==> config.mk <==
export PLATFORM = asap7
export DESIGN_NAME = lcd_nibble_writer
export DESIGN_NICKNAME = d
export VERILOG_FILES = /design/src/rtl/lcd_nibble_writer_pkg.sv /design/src/rtl/lcd_delay_timer.sv /design/src/rtl/lcd_nibble_writer.sv
export SDC_FILE = /design/constraint.sdc
export NUM_CORES = 1
export LEC_CHECK = 0
export BUFFER_PORTS_ARGS = -buffer_cell BUFx2_ASAP7_75t_R
export CORE_UTILIZATION = 55
export CORNER = WC
export DETAILED_ROUTE_END_ITERATION = 6
export PLACE_DENSITY = 0.79
export SYNTH_ARGS = -nofsm -noshare
export SYNTH_HDL_FRONTEND = slang
export SYNTH_HIERARCHICAL = 1
export SYNTH_MINIMUM_KEEP_SIZE = 0
export SYNTH_SLANG_ARGS = --single-unit
==> constraint.sdc <==
# times in ps, capacitances in fF
create_clock -name Clock -period 1696 [get_ports Clock]
set_input_delay 254.4 -clock Clock [delete_from_list [all_inputs] [get_ports Clock]]
set_output_delay 254.4 -clock Clock [all_outputs]
set_load 0.5 [all_outputs]
==> src/rtl/lcd_nibble_writer_pkg.sv <==
// Shared state encoding, LCD command codes and the init/config constant tables
// for the 4-bit character-LCD write engine.
package lcd_nibble_writer_pkg;

  typedef enum logic [3:0] {
    S_POWERON,
    S_INIT_NIB,
    S_INIT_E,
    S_INIT_HOLD,
    S_INIT_WAIT,
    S_CFG,
    S_LATCH,
    S_SETUP_HI,
    S_E_HI,
    S_HOLD_HI,
    S_GAP,
    S_SETUP_LO,
    S_E_LO,
    S_HOLD_LO,
    S_SETTLE,
    S_IDLE
  } state_t;

  localparam logic [7:0] CMD_CLEAR = 8'h01;
  localparam logic [7:0] CMD_HOME  = 8'h02;

  function automatic logic [3:0] init_nibble(input logic [1:0] idx);
    return (idx == 2'd3) ? 4'h2 : 4'h3;
  endfunction

  // Function set 4-bit/2-line, entry mode inc, display on, clear.
  function automatic logic [7:0] cfg_byte(input logic [1:0] idx);
    case (idx)
      2'd0:    return 8'h28;
      2'd1:    return 8'h06;
      2'd2:    return 8'h0C;
      default: return CMD_CLEAR;
    endcase
  endfunction

endpackage

==> src/rtl/lcd_delay_timer.sv <==
// Loadable down-counter shared by every timed state; done while the count is zero.
module lcd_delay_timer #(
  parameter int unsigned             WIDTH       = 20,
  parameter logic [WIDTH-1:0]        RESET_VALUE = '0
) (
  input  logic             Clock,
  input  logic             Reset,
  input  logic             load,
  input  logic [WIDTH-1:0] value,
  output logic             done
);

  logic [WIDTH-1:0] cnt;

  always_ff @(posedge Clock) begin
    if (Reset) begin
      cnt <= RESET_VALUE;
    end else if (load) begin
      cnt <= value;
    end else if (cnt != '0) begin
      cnt <= cnt - WIDTH'(1);
    end
  end

  assign done = (cnt == '0);

endmodule

==> src/rtl/lcd_nibble_writer.sv <==
// HD44780 4-bit bus write engine: autonomous power-on init/config, then byte
// writes accepted through a valid/ready handshake.
module lcd_nibble_writer
  import lcd_nibble_writer_pkg::*;
#(
  parameter int unsigned P_POWERON_WAIT = 750000,
  parameter int unsigned P_INIT_WAIT1   = 205000,
  parameter int unsigned P_INIT_WAIT2   = 5000,
  parameter int unsigned P_CMD_WAIT     = 2000,
  parameter int unsigned P_CLEAR_WAIT   = 82000,
  parameter int unsigned P_E_PULSE      = 12,
  parameter int unsigned P_NIBBLE_GAP   = 50
) (
  input  logic       Clock,
  input  logic       Reset,
  input  logic [7:0] iData,
  input  logic       iRS,
  input  logic       iValid,
  output logic       oReady,
  output logic       oInitDone,
  output logic       oLCD_E,
  output logic       oLCD_RS,
  output logic       oLCD_RW,
  output logic [3:0] oLCD_Data
);

  // Timer is loaded with (state length - 1); a state ends on the edge where it reads zero.
  localparam logic [19:0] L_ONE   = '0;
  localparam logic [19:0] L_SETUP = 20'd1;
  localparam logic [19:0] L_E     = 20'(P_E_PULSE - 1);
  localparam logic [19:0] L_GAP   = 20'(P_NIBBLE_GAP - 1);
  localparam logic [19:0] L_W1    = 20'(P_INIT_WAIT1 - 1);
  localparam logic [19:0] L_W2    = 20'(P_INIT_WAIT2 - 1);
  localparam logic [19:0] L_CMD   = 20'(P_CMD_WAIT - 1);
  localparam logic [19:0] L_CLR   = 20'(P_CLEAR_WAIT - 1);

  state_t      state, nxt;
  logic [19:0] nxt_len;
  logic [1:0]  idx, idx_next;
  logic [7:0]  byte_q;
  logic        rs_q;
  logic        tmr_done, advance, is_clear, bump;

  assign oLCD_RW  = 1'b0;
  assign advance  = (state == S_IDLE) ? (iValid && oReady) : tmr_done;
  assign is_clear = !rs_q && (byte_q == CMD_CLEAR || byte_q == CMD_HOME);
  // One index walks the four init nibbles, wraps, then walks the four config bytes.
  assign bump     = (state == S_INIT_WAIT) || (state == S_SETTLE && !oInitDone);
  assign idx_next = bump ? idx + 2'd1 : idx;

  always_comb begin
    nxt     = state;
    nxt_len = L_ONE;
    case (state)
      S_POWERON:   begin nxt = S_INIT_NIB;  nxt_len = L_SETUP; end
      S_INIT_NIB:  begin nxt = S_INIT_E;    nxt_len = L_E;     end
      S_INIT_E:    begin nxt = S_INIT_HOLD; nxt_len = L_ONE;   end
      S_INIT_HOLD: begin
        nxt = S_INIT_WAIT;
        case (idx)
          2'd0:    nxt_len = L_W1;
          2'd1:    nxt_len = L_W2;
          default: nxt_len = L_CMD;
        endcase
      end
      S_INIT_WAIT: begin
        if (idx == 2'd3) begin
          nxt = S_CFG;      nxt_len = L_ONE;
        end else begin
          nxt = S_INIT_NIB; nxt_len = L_SETUP;
        end
      end
      S_CFG, S_LATCH: begin nxt = S_SETUP_HI; nxt_len = L_SETUP; end
      S_SETUP_HI:  begin nxt = S_E_HI;     nxt_len = L_E;     end
      S_E_HI:      begin nxt = S_HOLD_HI;  nxt_len = L_ONE;   end
      S_HOLD_HI:   begin nxt = S_GAP;      nxt_len = L_GAP;   end
      S_GAP:       begin nxt = S_SETUP_LO; nxt_len = L_SETUP; end
      S_SETUP_LO:  begin nxt = S_E_LO;     nxt_len = L_E;     end
      S_E_LO:      begin nxt = S_HOLD_LO;  nxt_len = L_ONE;   end
      S_HOLD_LO:   begin nxt = S_SETTLE;   nxt_len = is_clear ? L_CLR : L_CMD; end
      S_SETTLE:    nxt = (!oInitDone && idx != 2'd3) ? S_CFG : S_IDLE;
      S_IDLE:      nxt = S_LATCH;
      default:     nxt = S_POWERON;
    endcase
  end

  always_ff @(posedge Clock) begin
    if (Reset) begin
      state     <= S_POWERON;
      idx       <= '0;
      byte_q    <= '0;
      rs_q      <= 1'b0;
      oReady    <= 1'b0;
      oInitDone <= 1'b0;
      oLCD_E    <= 1'b0;
      oLCD_RS   <= 1'b0;
      oLCD_Data <= '0;
    end else if (advance) begin
      state <= nxt;
      idx   <= idx_next;
      // Outputs are set on entry to the next state so they are all registered.
      case (nxt)
        S_INIT_NIB: begin
          oLCD_Data <= init_nibble(idx_next);
          oLCD_RS   <= 1'b0;
        end
        S_CFG: begin
          byte_q <= cfg_byte(idx_next);
          rs_q   <= 1'b0;
        end
        S_LATCH: begin
          byte_q <= iData;
          rs_q   <= iRS;
          oReady <= 1'b0;
        end
        S_INIT_E, S_E_HI, S_E_LO:          oLCD_E <= 1'b1;
        S_INIT_HOLD, S_HOLD_HI, S_HOLD_LO: oLCD_E <= 1'b0;
        S_SETUP_HI: begin
          oLCD_Data <= byte_q[7:4];
          oLCD_RS   <= rs_q;
        end
        S_SETUP_LO: oLCD_Data <= byte_q[3:0];
        S_IDLE: begin
          oReady    <= 1'b1;
          oInitDone <= 1'b1;
        end
        default: ;
      endcase
    end
  end

  lcd_delay_timer #(
    .WIDTH      (20),
    .RESET_VALUE(20'(P_POWERON_WAIT))
  ) u_timer (
    .Clock(Clock),
    .Reset(Reset),
    .load (advance),
    .value(nxt_len),
    .done (tmr_done)
  );

endmodule

==> results.ini, run 1 <==
[worst_hold_path]
worstHoldPathType = flop to flop

[setup_path]
cp-end-kind = flop
critical_path.max_fanout = 33
arrival_ps = 803
worstPathRequired_ps = 1781
crit_type = flop to flop
setup.worst_path.start_class = flop

[placement]
port-buffer-count = 19
place_hpwl_um = 601
gp_congestion = 0.539
placed_area_um2 = 45.4

[clock_tree]
cts_tree = built
cts_buffer_depth = 2
cts_max_level = 2
clkTransAtPathRegs_ps = 70
hold_buffers = 0
cts_made_buffers = 5
postCtsSetupRepairBufs = 0
root_buffer = BUFx2
ctsResizeCount = 0
clkLatencyLatePin_ps = 86
cts_sinks = 43

[timing]
fin_tns_setup_ps = 0
timing.slew.headroom = 0.270
rsz0062_at_grt = false
post-route-min-period_ps = 718
drv_slew = 0
final.setup_skew_ps = 11.0
whs_ps = 103
setup_viol_count_final = 0
worst_slew_pin_slew_ps = 234
timing.final.crit_share = 0.423
hold_violations = 0
fmaxAchievable_mhz = 1390

[floorplanning]
start_util = 0.562
dieArea_um2 = 122
fp.dieW_um = 11.1
ioPinCount = 21
core_um2 = 80.4
fp-row-count = 33
chipHeight_um = 11.1

[detailed_routing]
first_pass_iters = 4
wl_per_cell_um = 1.99
drt_iter0_drc = 115
wl_um = 829
vias = 3265
drc_errors = 0
drtAntennaViolNets = 0
viasPerCell = 7.85

[run]
timing.max_cap.violations = 0

[logic_synthesis]
synthCells = 357
synth_warnings = 33
synth_sequential_area_ratio = 0.278
synth_top_area_frac = 0.278
synthTopCellsByArea = DFFHQNx1, AO21x1, BUFx2
synth.avg_cell_area_um2 = 0.126
synth_seq_cells = 43
synthesis.area_um2 = 45.2
synth.distinct_cells = 44
yosys.area.top_type = DFFHQNx1

[final_layout]
nets = 361
drive_above_1_share = 0.317
areaGrowthSynthToFinish_pct = 2.65
final_util = 0.577
n_antenna_cell = 0
stdcell_area_um2 = 46.3

[grt]
grt_pass1_wl_um = 1360
grt_usage = 0.0828
grt_max_degree = 34
gr-total-overflow = 0
first_global_vias = 2951

[power_and_ir_drop]
ir_drop_mv = 0.375
power_mw = 0.0445
leakage_nw = 604
pwr_density_cell_nw_per_um2 = 960

[status]
status = complete, no violations

-- cells in the mapped netlist, drive strengths merged --
master	n
XOR2	3
OA31	1
AND5	7
NAND2	18
OA211	13
AND2	20
OA22	1
OR4	4
AO33	2
NOR2	14
AOI211	3
AOI221	3
AOI21	14
OR3	12
AO221	10
XNOR2	10
INV	31
AND3	14
TIELO	1
AOI22	2
OAI22	3
AO21	26
BUF	40
AO32	11
AO31	6
OA21	9
OAI21	5
AO211	1
OR5	3
AND4	15
NOR3	1
OR2	7
DFFHQN	43
NAND3	4
-- cells in the final DEF (no fill, tap or decap), types with 2 or more instances in the layout --
| cell type | instances |
|---|---|
| BUFx2 | 26 |
| AO221x1 | 8 |
| OA21x2 | 9 |
| AND5x1 | 5 |
| OR2x2 | 7 |
| AND5x2 | 2 |
| OR3x1 | 12 |
| AO21x1 | 26 |
| OAI22x1 | 3 |
| NAND3x1 | 4 |
| AO32x1 | 11 |
| DFFHQNx1 | 43 |
| OAI21x1 | 5 |
| AND4x1 | 11 |
| AOI22x1 | 2 |
| AO221x2 | 2 |
| AO33x2 | 2 |
| AOI21x1 | 14 |
| AND3x1 | 14 |
| NOR2x1 | 14 |
| AO31x2 | 6 |
| OR4x1 | 4 |
| AOI211x1 | 3 |
| XNOR2x2 | 9 |
| OR5x1 | 3 |
| TIELOx1 | 5 |
| NAND2x1 | 17 |
| AND2x2 | 19 |
| INVx1 | 30 |
| AOI221x1 | 3 |
| XOR2x2 | 3 |
| INVx3 | 2 |
| AND4x2 | 4 |
| OA211x2 | 13 |
-- metrics by stage --
| step | setup WS (ps) | cells |
|---|---|---|
| 2_1_floorplan | 1097 | 361 |
| 3_3_place_gp | 1007 | 408 |
| 3_5_place_dp | 998 | 408 |
| 4_1_cts | 995 | 416 |
| 5_1_grt | 962 | 416 |
| 6_report | 978 | 416 |
-- cells by family after synthesis --
logic type                share of synthesized area
buffers and inverters                         0.105
other                                      0.000969
DFF                                           0.278
and+or+nand+nor                               0.263
xor gates and xnor gates                     0.0465
AOI/OAI and AO/OA                             0.307
-- routing by layer --
metal	routed length [um]	global-route usage	share of wire	up-vias
M7	0	0	0	-
M6	0	0	0	0
M5	11	0.0109	0.013	0
M4	57	0.0207	0.069	24
M3	441	0.183	0.53	173
M2	319	0.183	0.38	1800
M1	-	-	-	1268
-- state kept, by name, indices dropped and copies added, names as in the netlist --
name	count
u_timer/cnt	20
byte_q	8
oLCD_Data	4
state	4
idx	2
oInitDone	1
oLCD_E	1
oLCD_RS	1
oReady	1
rs_q	1
-- report_power, final --
| group | switching [mW] | leakage [nW] | internal (mW) |
|---|---|---|---|
| Sequential | 0.000513 | 117 | 0.0241 |
| Combinational | 0.00175 | 470 | 0.00174 |
| Clock | 0.00834 | 16.7 | 0.00744 |
-- layout make-up --
cell class                 count  area (um^2)
clock buffer                   6        0.802
clock inverter                 2        0.146
fill                         426         34.0
inverter                      31         1.37
multi-input combinational    242         27.8
sequential                    43         12.5
tap                           66         1.92
tie                            5        0.219
timing repair buffer          21         1.53
-- critical path: stages, from the launching register on --
cell and delay [ps]:
DFFHQNx1 117, AND5x2 99, AND3x1 59, AND4x1 66
NAND2x1 34, AND2x2 62, INVx2 91, NOR2x1 67
INVx1 29, AOI21x1 24, AO32x1 58
-- final timing paths --
kind | start | endpoint | slack (ps) | cells after the start
worst max-delay path | u_timer/cnt[0]$_SDFFE_PP0P_ | u_timer/cnt[15]$_SDFFE_PP0P_ | 978 | 10
worst min-delay path | byte_q[1]$_SDFFE_PP0P_ | byte_q[1]$_SDFFE_PP0P_ | 103 | 1
worst max register to register | u_timer/cnt[0]$_SDFFE_PP0P_ | u_timer/cnt[15]$_SDFFE_PP0P_ | 978 | 10
worst min register to register | byte_q[1]$_SDFFE_PP0P_ | byte_q[1]$_SDFFE_PP0P_ | 103 | 1
(Power assumes the default switching activity.)
==> run 2: changes to the inputs <==
--- a/config.mk
+++ b/config.mk
@@ -5,6 +5,7 @@
 export SDC_FILE = /design/constraint.sdc
 export NUM_CORES = 1
 export LEC_CHECK = 0
+export ABC_AREA = 1
 export BUFFER_PORTS_ARGS = -buffer_cell BUFx2_ASAP7_75t_R
 export CORE_UTILIZATION = 55
 export CORNER = WC
==> constraint.sdc (replaced) <==
# times in ps, capacitances in fF
create_clock -name Clock -period 670 [get_ports Clock]
set_input_delay 100.5 -clock Clock [delete_from_list [all_inputs] [get_ports Clock]]
set_output_delay 100.5 -clock Clock [all_outputs]
set_load 0.5 [all_outputs]
==> run 2 against run 1 <==
Net effect: via count down 0.34%; clock skew up 0.51 ps; utilization up 2.6 points; critical endpoint is now u_timer/cnt[17]$_SDFFE_PP1P_; combinational power rose to 3.3 times the previous value; cell count up 19%; worst setup slack worse by 950 ps; hold slack worse by 66 ps; synthesized cell count up 14%.
==> results.ini, run 2 <==
[setup_path]
endpoint = u_timer/cnt[17]$_SDFFE_PP1P_  ; was u_timer/cnt[15]$_SDFFE_PP0P_
worstRegToRegCells = 12  ; was 10
timing.rr.start = u_timer/cnt[0]$_SDFFE_PP0P_  ; unchanged
critical_path.max_fanout = 16  ; was 33
setup.worst_path.start_class = flop  ; unchanged
slowest_stage = DFFHQNx1  ; unchanged
worstPathRequired_ps = 730  ; was 1781 ps
cp-end-kind = flop  ; unchanged
arrival_ps = 699  ; was 803 ps
crit_type = flop to flop  ; unchanged
path_cells = NAND2x2 -> NOR2x2 -> NAND3x2 -> NOR2x1 -> NAND3x1 -> NOR2x1 -> OA21x2 -> NOR2x2 -> INVx6 -> INVx1 -> OAI21x1 -> OAI21x1  ; was AND5x2 -> AND3x1 -> AND4x1 -> NAND2x1 -> AND2x2 -> INVx2 -> NOR2x1 -> INVx1 -> AOI21x1 -> AO32x1
cpPeakStageDelay_ps = 113  ; was 117 ps
r2r-end = u_timer/cnt[17]$_SDFFE_PP1P_  ; was u_timer/cnt[15]$_SDFFE_PP0P_
startpoint = u_timer/cnt[0]$_SDFFE_PP0P_  ; unchanged
rrSetupSlack_ps = 31  ; was 978 ps

[detailed_routing]
first_pass_iters = 4  ; unchanged
vias = 3254  ; was 3,265
wl_m3_um = 396  ; was 441 um
wl_m2_um = 339  ; was 319 um
drt_iter0_drc = 64  ; was 115
wl_um = 807  ; was 829 um
wl_m4_um = 56  ; was 57 um
drc_errors = 0  ; unchanged
drtAntennaViolNets = 0  ; unchanged
wl_per_cell_um = 1.64  ; was 1.99 um
viasPerCell = 6.60  ; was 7.85

[power_and_ir_drop]
ir_drop_mv = 1.04  ; was 0.375 mV
switching_power_mw = 0.0287  ; was 0.0106 mW
internal_power_mw = 0.0860  ; was 0.0333 mW
pwr_density_cell_nw_per_um2 = 2230  ; was 960 nW/um^2
comb_power_share = 0.111  ; was 0.089
leakage_nw = 692  ; was 604 nW
power_mw = 0.115  ; was 0.0445 mW
p_clk_frac = 0.344  ; was 0.355
seq_power_share = 0.545  ; was 0.556
swShare = 0.249  ; was 0.238

[logic_synthesis]
synth_warnings = 33  ; unchanged
synthCells = 407  ; was 357
synth_seq_cells = 43  ; unchanged
synth_adder_area_share = 0  ; unchanged
synth-simple-area-share = 0.342  ; was 0.263
synth_top_area_frac = 0.259  ; was 0.278
synth_most_common_cell = NAND2x1  ; was DFFHQNx1
yosys.area.top_type = DFFHQNx1  ; unchanged
synth_flop_cell = DFFHQNx1  ; unchanged
synthesis.area_um2 = 48.4  ; was 45.2 um^2
synth_sequential_area_ratio = 0.259  ; was 0.278
synth_comb_area_leader = simple AND/OR/NAND/NOR gates  ; was compound AO/OA/AOI/OAI gates
ys_top_cells_by_count = NAND2x1, INVx1, DFFHQNx1, OAI21x1, NOR2x1  ; was DFFHQNx1, INVx1, AO21x1, BUFx2, AND2x2
async_flop_share = 0  ; unchanged
synth-compound-area-share = 0.263  ; was 0.307
synth_xor_area_frac = 0.0497  ; was 0.0465
synthTopCellsByArea = DFFHQNx1, NAND2x1, OAI21x1  ; was DFFHQNx1, AO21x1, BUFx2
synth.distinct_cells = 36  ; was 44
synth.avg_cell_area_um2 = 0.119  ; was 0.126 um^2

[floorplanning]
core_um2 = 85.8  ; was 80.4 um^2
dieArea_um2 = 130  ; was 122 um^2
fp.dieW_um = 11.4  ; was 11.1 um
fp-row-count = 34  ; was 33
ioPinCount = 21  ; unchanged
start_util = 0.565  ; was 0.562
chipHeight_um = 11.4  ; was 11.1 um

[clock_tree]
cts_max_level = 2  ; unchanged
cts_tree = built  ; unchanged
hold_buffers = 0  ; unchanged
cts_buffer_depth = 2  ; unchanged
ctsResizeCount = 0  ; unchanged
root_buffer = BUFx2  ; unchanged
clkTransAtPathRegs_ps = 72  ; was 70 ps
cts_sinks = 43  ; unchanged
cts_made_buffers = 5  ; unchanged
clkLatencyLatePin_ps = 87  ; was 86 ps
postCtsSetupRepairBufs = 0  ; unchanged

[final_layout]
drive_above_1_share = 0.245  ; was 0.317
areaGrowthSynthToFinish_pct = 6.65  ; was 2.65%
n_antenna_cell = 0  ; unchanged
largest_reg_flops = 20  ; unchanged
mostFrequentLayoutCells = NAND2x1, INVx1, DFFHQNx1, OAI21x1, NOR2x1  ; was DFFHQNx1, INVx1, AO21x1, BUFx2, AND2x2
nets = 436  ; was 361
top_regs = u_timer/cnt x20, byte_q x8  ; unchanged
multi_input_area_um2 = 31.7  ; was 27.8 um^2
ff_latch_area_um2 = 12.5  ; unchanged
layout_commonest_cell = NAND2x1  ; was DFFHQNx1
regMostFlops = u_timer/cnt  ; unchanged
fillers = 461  ; was 426

[timing]
rsz0062_at_grt = false  ; unchanged
timing.final.crit_share = 0.954  ; was 0.423
hold_violations = 0  ; unchanged
timing.slew.headroom = 0.367  ; was 0.270
final.setup_skew_ps = 11.5  ; was 11.0 ps
fmaxAchievable_mhz = 1560  ; was 1390 MHz
post-route-min-period_ps = 639  ; was 718 ps
worst_slew_pin_slew_ps = 203  ; was 234 ps
drv_slew = 0  ; unchanged
setup_viol_count_final = 0  ; unchanged
fin_tns_setup_ps = 0  ; unchanged

[placement]
place_hpwl_um = 645  ; was 601 um
port-buffer-count = 19  ; unchanged
gp_congestion = 0.574  ; was 0.539

[grt]
grtUsagem3 = 0.160  ; was 0.183
grt_pass1_wl_um = 1340  ; was 1360 um
m4_usage = 0.0185  ; was 0.0207
gr-total-overflow = 0  ; unchanged
grt_util_m2 = 0.199  ; was 0.183
grt_max_degree = 20  ; was 34
busiest_layer = M2  ; unchanged
grt_usage = 0.0812  ; was 0.0828
first_global_vias = 2991  ; was 2,951

[worst_hold_path]
holdPathStages = 3  ; was 1
worstHoldPathType = input pin to flop  ; was flop to flop

[status]
status = complete, no violations  ; unchanged

[run]
timing.max_cap.violations = 0  ; unchanged

-- run 2: cell count changes in the layout (fill, tap and decap cells not counted), moves of 6 or more --
cell     before  now
OR2x2         7    1
OR3x1        12    4
OA211x2      13    1
AO31x2        6    0
NAND2x1      17   62
OAI21x1       5   40
AOI21x1      14   34
AO221x1       8    0
AND4x1       11    2
NOR2x2        0    9
AO32x1       11    2
INVx1        30   44
NOR2x1       14   37
-- run 2: kinds of logic (layout without fill, tap and decap cells) --
family / after synthesis / after routing
XOR/XNOR: 15 / 15
flip-flops: 43 / 43
AO/OA/AOI/OAI: 114 / 114
other: 1 / 5
AND/OR/NAND/NOR: 165 / 165
buffers and inverters: 69 / 83
-- run 2: per-layer routing --
layer | vias up | share of wire
M4 | 17 | 0.069
M1 | 1336 | -
M7 | - | 0
M5 | 0 | 0.019
M3 | 110 | 0.49
M2 | 1791 | 0.42
M6 | 0 | 0
-- run 2: how the worst min path moves through the flow --
stage                               from                        end  slack (ps)
2_1_floorplan       oLCD_RS$_SDFFE_PP0P_       oLCD_RS$_SDFFE_PP0P_          92
3_3_place_gp   oLCD_Data[0]$_SDFFE_PP0P_  oLCD_Data[0]$_SDFFE_PP0P_          93
3_5_place_dp   oLCD_Data[0]$_SDFFE_PP0P_  oLCD_Data[0]$_SDFFE_PP0P_          94
4_1_cts                         iData[6]     byte_q[6]$_SDFFE_PP0P_          37
5_1_grt                         iData[6]     byte_q[6]$_SDFFE_PP0P_          33
6_report                        iData[4]     byte_q[4]$_SDFFE_PP0P_          37
-- run 2: layout make-up --
type / count / share of cell area
clock inverters: 2 / 0.00282
well taps: 68 / 0.0384
flip-flops and latches: 43 / 0.243
tie cells: 5 / 0.00423
inverters: 51 / 0.0488
repair buffers: 24 / 0.0339
clock buffers: 6 / 0.0155
multi-input cells: 294 / 0.614
-- run 2: power groups by stage --
stage / logic, mW / clock network (mW) / registers, mW
2_1_floorplan: 0.0113 / 0 / 0.0652
3_3_place_gp: 0.0128 / 0 / 0.0654
3_5_place_dp: 0.0129 / 0 / 0.0654
4_1_cts: 0.0129 / 0.0399 / 0.0629
5_1_grt: 0.0135 / 0.0414 / 0.0630
6_report: 0.0129 / 0.0396 / 0.0628
-- run 2: stage by stage --
step	setup WS [ps]	hold WS, ps	std cells	cell area [um^2]	util
after CTS	33.3	37.2	493	51.7	0.603
after global placement	59.9	92.9	485	50.7	0.591
after detailed placement	48.8	93.9	485	50.7	0.591
final	30.9	36.9	493	51.7	0.603
after global routing	11.4	33.4	493	51.7	0.603
after floorplan	40.2	91.7	411	48.6	-
-- run 2: worst max-delay path: cells and delay by family (launching register included) --
kind / cells / cell delay, ps
DFF: 1 / 113
AOI/OAI and AO/OA: 3 / 155
and+or+nand+nor: 7 / 228
buffers and inverters: 2 / 114
==> run 3: changes to the inputs <==
==> constraint.sdc (replaced) <==
# times in ps, capacitances in fF
create_clock -name Clock -period 740 [get_ports Clock]
set_input_delay 111 -clock Clock [delete_from_list [all_inputs] [get_ports Clock]]
set_output_delay 111 -clock Clock [all_outputs]
set_load 0.5 [all_outputs]
==> run 3 against run 2 <==
Net effect: non-clock buffer count is 2 lower; global-route usage shrank 0.17 points; first-iteration DRC count rose by 3.1%; sequential share of layout area up 0.28 points; routed wire length fell by 1.4%; critical path depth unchanged; total power decreased by 20%; fmax decreased by 3.7%; largest cell class unchanged; combinational power down 9%; count of clock-buffer cells in the layout unchanged.
==> results.ini, run 3 (synthesis results as in run 2) <==
[status]
status = complete, no violations  ; unchanged

[floorplanning]
chipHeight_um = 11.4  ; unchanged
dieArea_um2 = 130  ; unchanged
start_util = 0.565  ; unchanged
core_um2 = 85.8  ; unchanged
fp.dieW_um = 11.4  ; unchanged
ioPinCount = 21  ; unchanged
fp-row-count = 34  ; unchanged

[grt]
grt_max_degree = 32  ; was 20
grt_usage = 0.0795  ; was 0.0812
grt_pass1_wl_um = 1320  ; was 1340 um
gr-total-overflow = 0  ; unchanged
first_global_vias = 2887  ; was 2,991

[power_and_ir_drop]
p_clk_frac = 0.259  ; was 0.344
comb_power_share = 0.127  ; was 0.111
seq_power_share = 0.614  ; was 0.545
swShare = 0.261  ; was 0.249
switching_power_mw = 0.0242  ; was 0.0287 mW
ir_drop_mv = 0.745  ; was 1.04 mV
internal_power_mw = 0.0677  ; was 0.0860 mW
leakage_nw = 678  ; was 692 nW
pwr_density_cell_nw_per_um2 = 1810  ; was 2230 nW/um^2

[timing]
final.setup_skew_ps = 7.59  ; was 11.5 ps
setup_viol_count_final = 0  ; unchanged
worst_slew_pin_slew_ps = 201  ; was 203 ps
fin_tns_setup_ps = 0  ; unchanged
hold_violations = 0  ; unchanged
timing.final.crit_share = 0.897  ; was 0.954
timing.slew.headroom = 0.372  ; was 0.367
drv_slew = 0  ; unchanged
rsz0062_at_grt = false  ; unchanged
post-route-min-period_ps = 664  ; was 639 ps
whs_ps = 55.4  ; was 36.9 ps
fmaxAchievable_mhz = 1510  ; was 1560 MHz

[setup_path]
cp-end-kind = flop  ; unchanged
cpPeakStageDelay_ps = 114  ; was 113 ps
worstPathRequired_ps = 798  ; was 730 ps
path_cells = NAND2x1 -> NOR2x2 -> NAND3x2 -> NOR2x1 -> NAND3x1 -> NOR2x1 -> OA21x2 -> NOR2x2 -> INVx6 -> INVx1 -> OAI21x1 -> OAI21x1  ; was NAND2x2 -> NOR2x2 -> NAND3x2 -> NOR2x1 -> NAND3x1 -> NOR2x1 -> OA21x2 -> NOR2x2 -> INVx6 -> INVx1 -> OAI21x1 -> OAI21x1
setup.worst_path.start_class = flop  ; unchanged
critPathBufInv = 2  ; unchanged
crit_family = simple AND/OR/NAND/NOR gates  ; unchanged
slowest_stage = DFFHQNx1  ; unchanged
arrival_ps = 722  ; was 699 ps
critical_path.max_fanout = 31  ; was 16
crit_type = flop to flop  ; unchanged

[detailed_routing]
drtAntennaViolNets = 0  ; unchanged
first_pass_iters = 3  ; was 4
wl_m3_um = 374  ; was 396 um
vias = 3262  ; was 3,254
drc_errors = 0  ; unchanged
drt_iter0_drc = 66  ; was 64
wl_m4_um = 60  ; was 56 um
viasPerCell = 6.66  ; was 6.60
wl_per_cell_um = 1.62  ; was 1.64 um
wl_um = 796  ; was 807 um
wl_m2_um = 345  ; was 339 um

[clock_tree]
clkLatencyLatePin_ps = 81  ; was 87 ps
ctsResizeCount = 0  ; unchanged
cts_max_level = 2  ; unchanged
root_buffer = BUFx2  ; unchanged
cts_buffer_depth = 2  ; unchanged
cts_tree = built  ; unchanged
cts_made_buffers = 5  ; unchanged
clkTransAtPathRegs_ps = 60  ; was 72 ps
postCtsSetupRepairBufs = 0  ; unchanged
cts_sinks = 43  ; unchanged
hold_buffers = 0  ; unchanged

[final_layout]
nets = 434  ; was 436
layout_commonest_cell = NAND2x1  ; unchanged
multi_input_area_um2 = 31.7  ; unchanged
top_regs = u_timer/cnt x20, byte_q x8  ; unchanged
areaGrowthSynthToFinish_pct = 5.45  ; was 6.65%
stdcell_area_um2 = 51.1  ; was 51.7 um^2
fillers = 469  ; was 461
n_antenna_cell = 0  ; unchanged
regMostFlops = u_timer/cnt  ; unchanged
drive_above_1_share = 0.239  ; was 0.245
final_util = 0.596  ; was 0.603
mostFrequentLayoutCells = NAND2x1, INVx1, DFFHQNx1, OAI21x1, NOR2x1  ; unchanged
ff_latch_area_um2 = 12.5  ; unchanged
largest_reg_flops = 20  ; unchanged

[placement]
port-buffer-count = 19  ; unchanged
gp_congestion = 0.585  ; was 0.574
place_hpwl_um = 636  ; was 645 um
placed_area_um2 = 50.6  ; was 50.7 um^2

[worst_hold_path]
worstHoldPathType = input pin to flop  ; unchanged

[run]
timing.max_cap.violations = 0  ; unchanged

-- run 3: cell types whose count changed in the layout (fill, tap and decap cells not counted) --
| cell | change |
|---|---|
| INVx3 | -1 |
| BUFx2 | -1 |
| BUFx24 | -1 |
-- run 3: metrics by stage --
step           total power, mW  instances  setup WS, ps
4_1_cts                 0.0928        490          78.2
3_5_place_dp            0.0709        483          91.0
5_1_grt                 0.0949        490          50.0
6_report                0.0925        490          76.2
3_3_place_gp            0.0709        483           100
2_1_floorplan           0.0693        411           110
-- run 3: final cells by class --
class / instances / share of cell area
tap: 68 / 0.0388
clock inverter: 1 / 0.00143
timing repair buffer: 22 / 0.0314
multi-input combinational: 294 / 0.621
inverter: 51 / 0.0494
sequential: 43 / 0.245
tie: 5 / 0.00428
clock buffer: 6 / 0.00856
-- run 3: tightest hold or removal path, cell delays in order --
cell and delay (ps):
BUFx2 24, NAND2x1 18, AOI21x1 14
-- run 3: metal layers --
metal / up-vias / share of wire / global-route usage
M6: 0 / 0 / 0
M2: 1794 / 0.43 / 0.205
M4: 15 / 0.075 / 0.0182
M7: - / 0 / 0
M5: 0 / 0.019 / 0.0152
M3: 122 / 0.47 / 0.149
M1: 1331 / - / -
-- run 3: worst paths after layout --
check	cells after the start	start	slack (ps)	end
max	12	u_timer/cnt[8]$_SDFFE_PP1P_	76	u_timer/cnt[13]$_SDFFE_PP1P_
min	3	iData[4]	55	byte_q[4]$_SDFFE_PP0P_
max reg2reg	12	u_timer/cnt[8]$_SDFFE_PP1P_	76	u_timer/cnt[13]$_SDFFE_PP1P_
min reg2reg	3	oLCD_Data[0]$_SDFFE_PP0P_	92	oLCD_Data[0]$_SDFFE_PP0P_
-- run 3: power by group through the flow --
stage | Sequential [mW] | Combinational [mW] | Clock (mW)
3_5_place_dp | 0.0592 | 0.0117 | 0
6_report | 0.0568 | 0.0117 | 0.0240
4_1_cts | 0.0568 | 0.0118 | 0.0242
2_1_floorplan | 0.0591 | 0.0103 | 0
3_3_place_gp | 0.0592 | 0.0117 | 0
5_1_grt | 0.0569 | 0.0123 | 0.0257
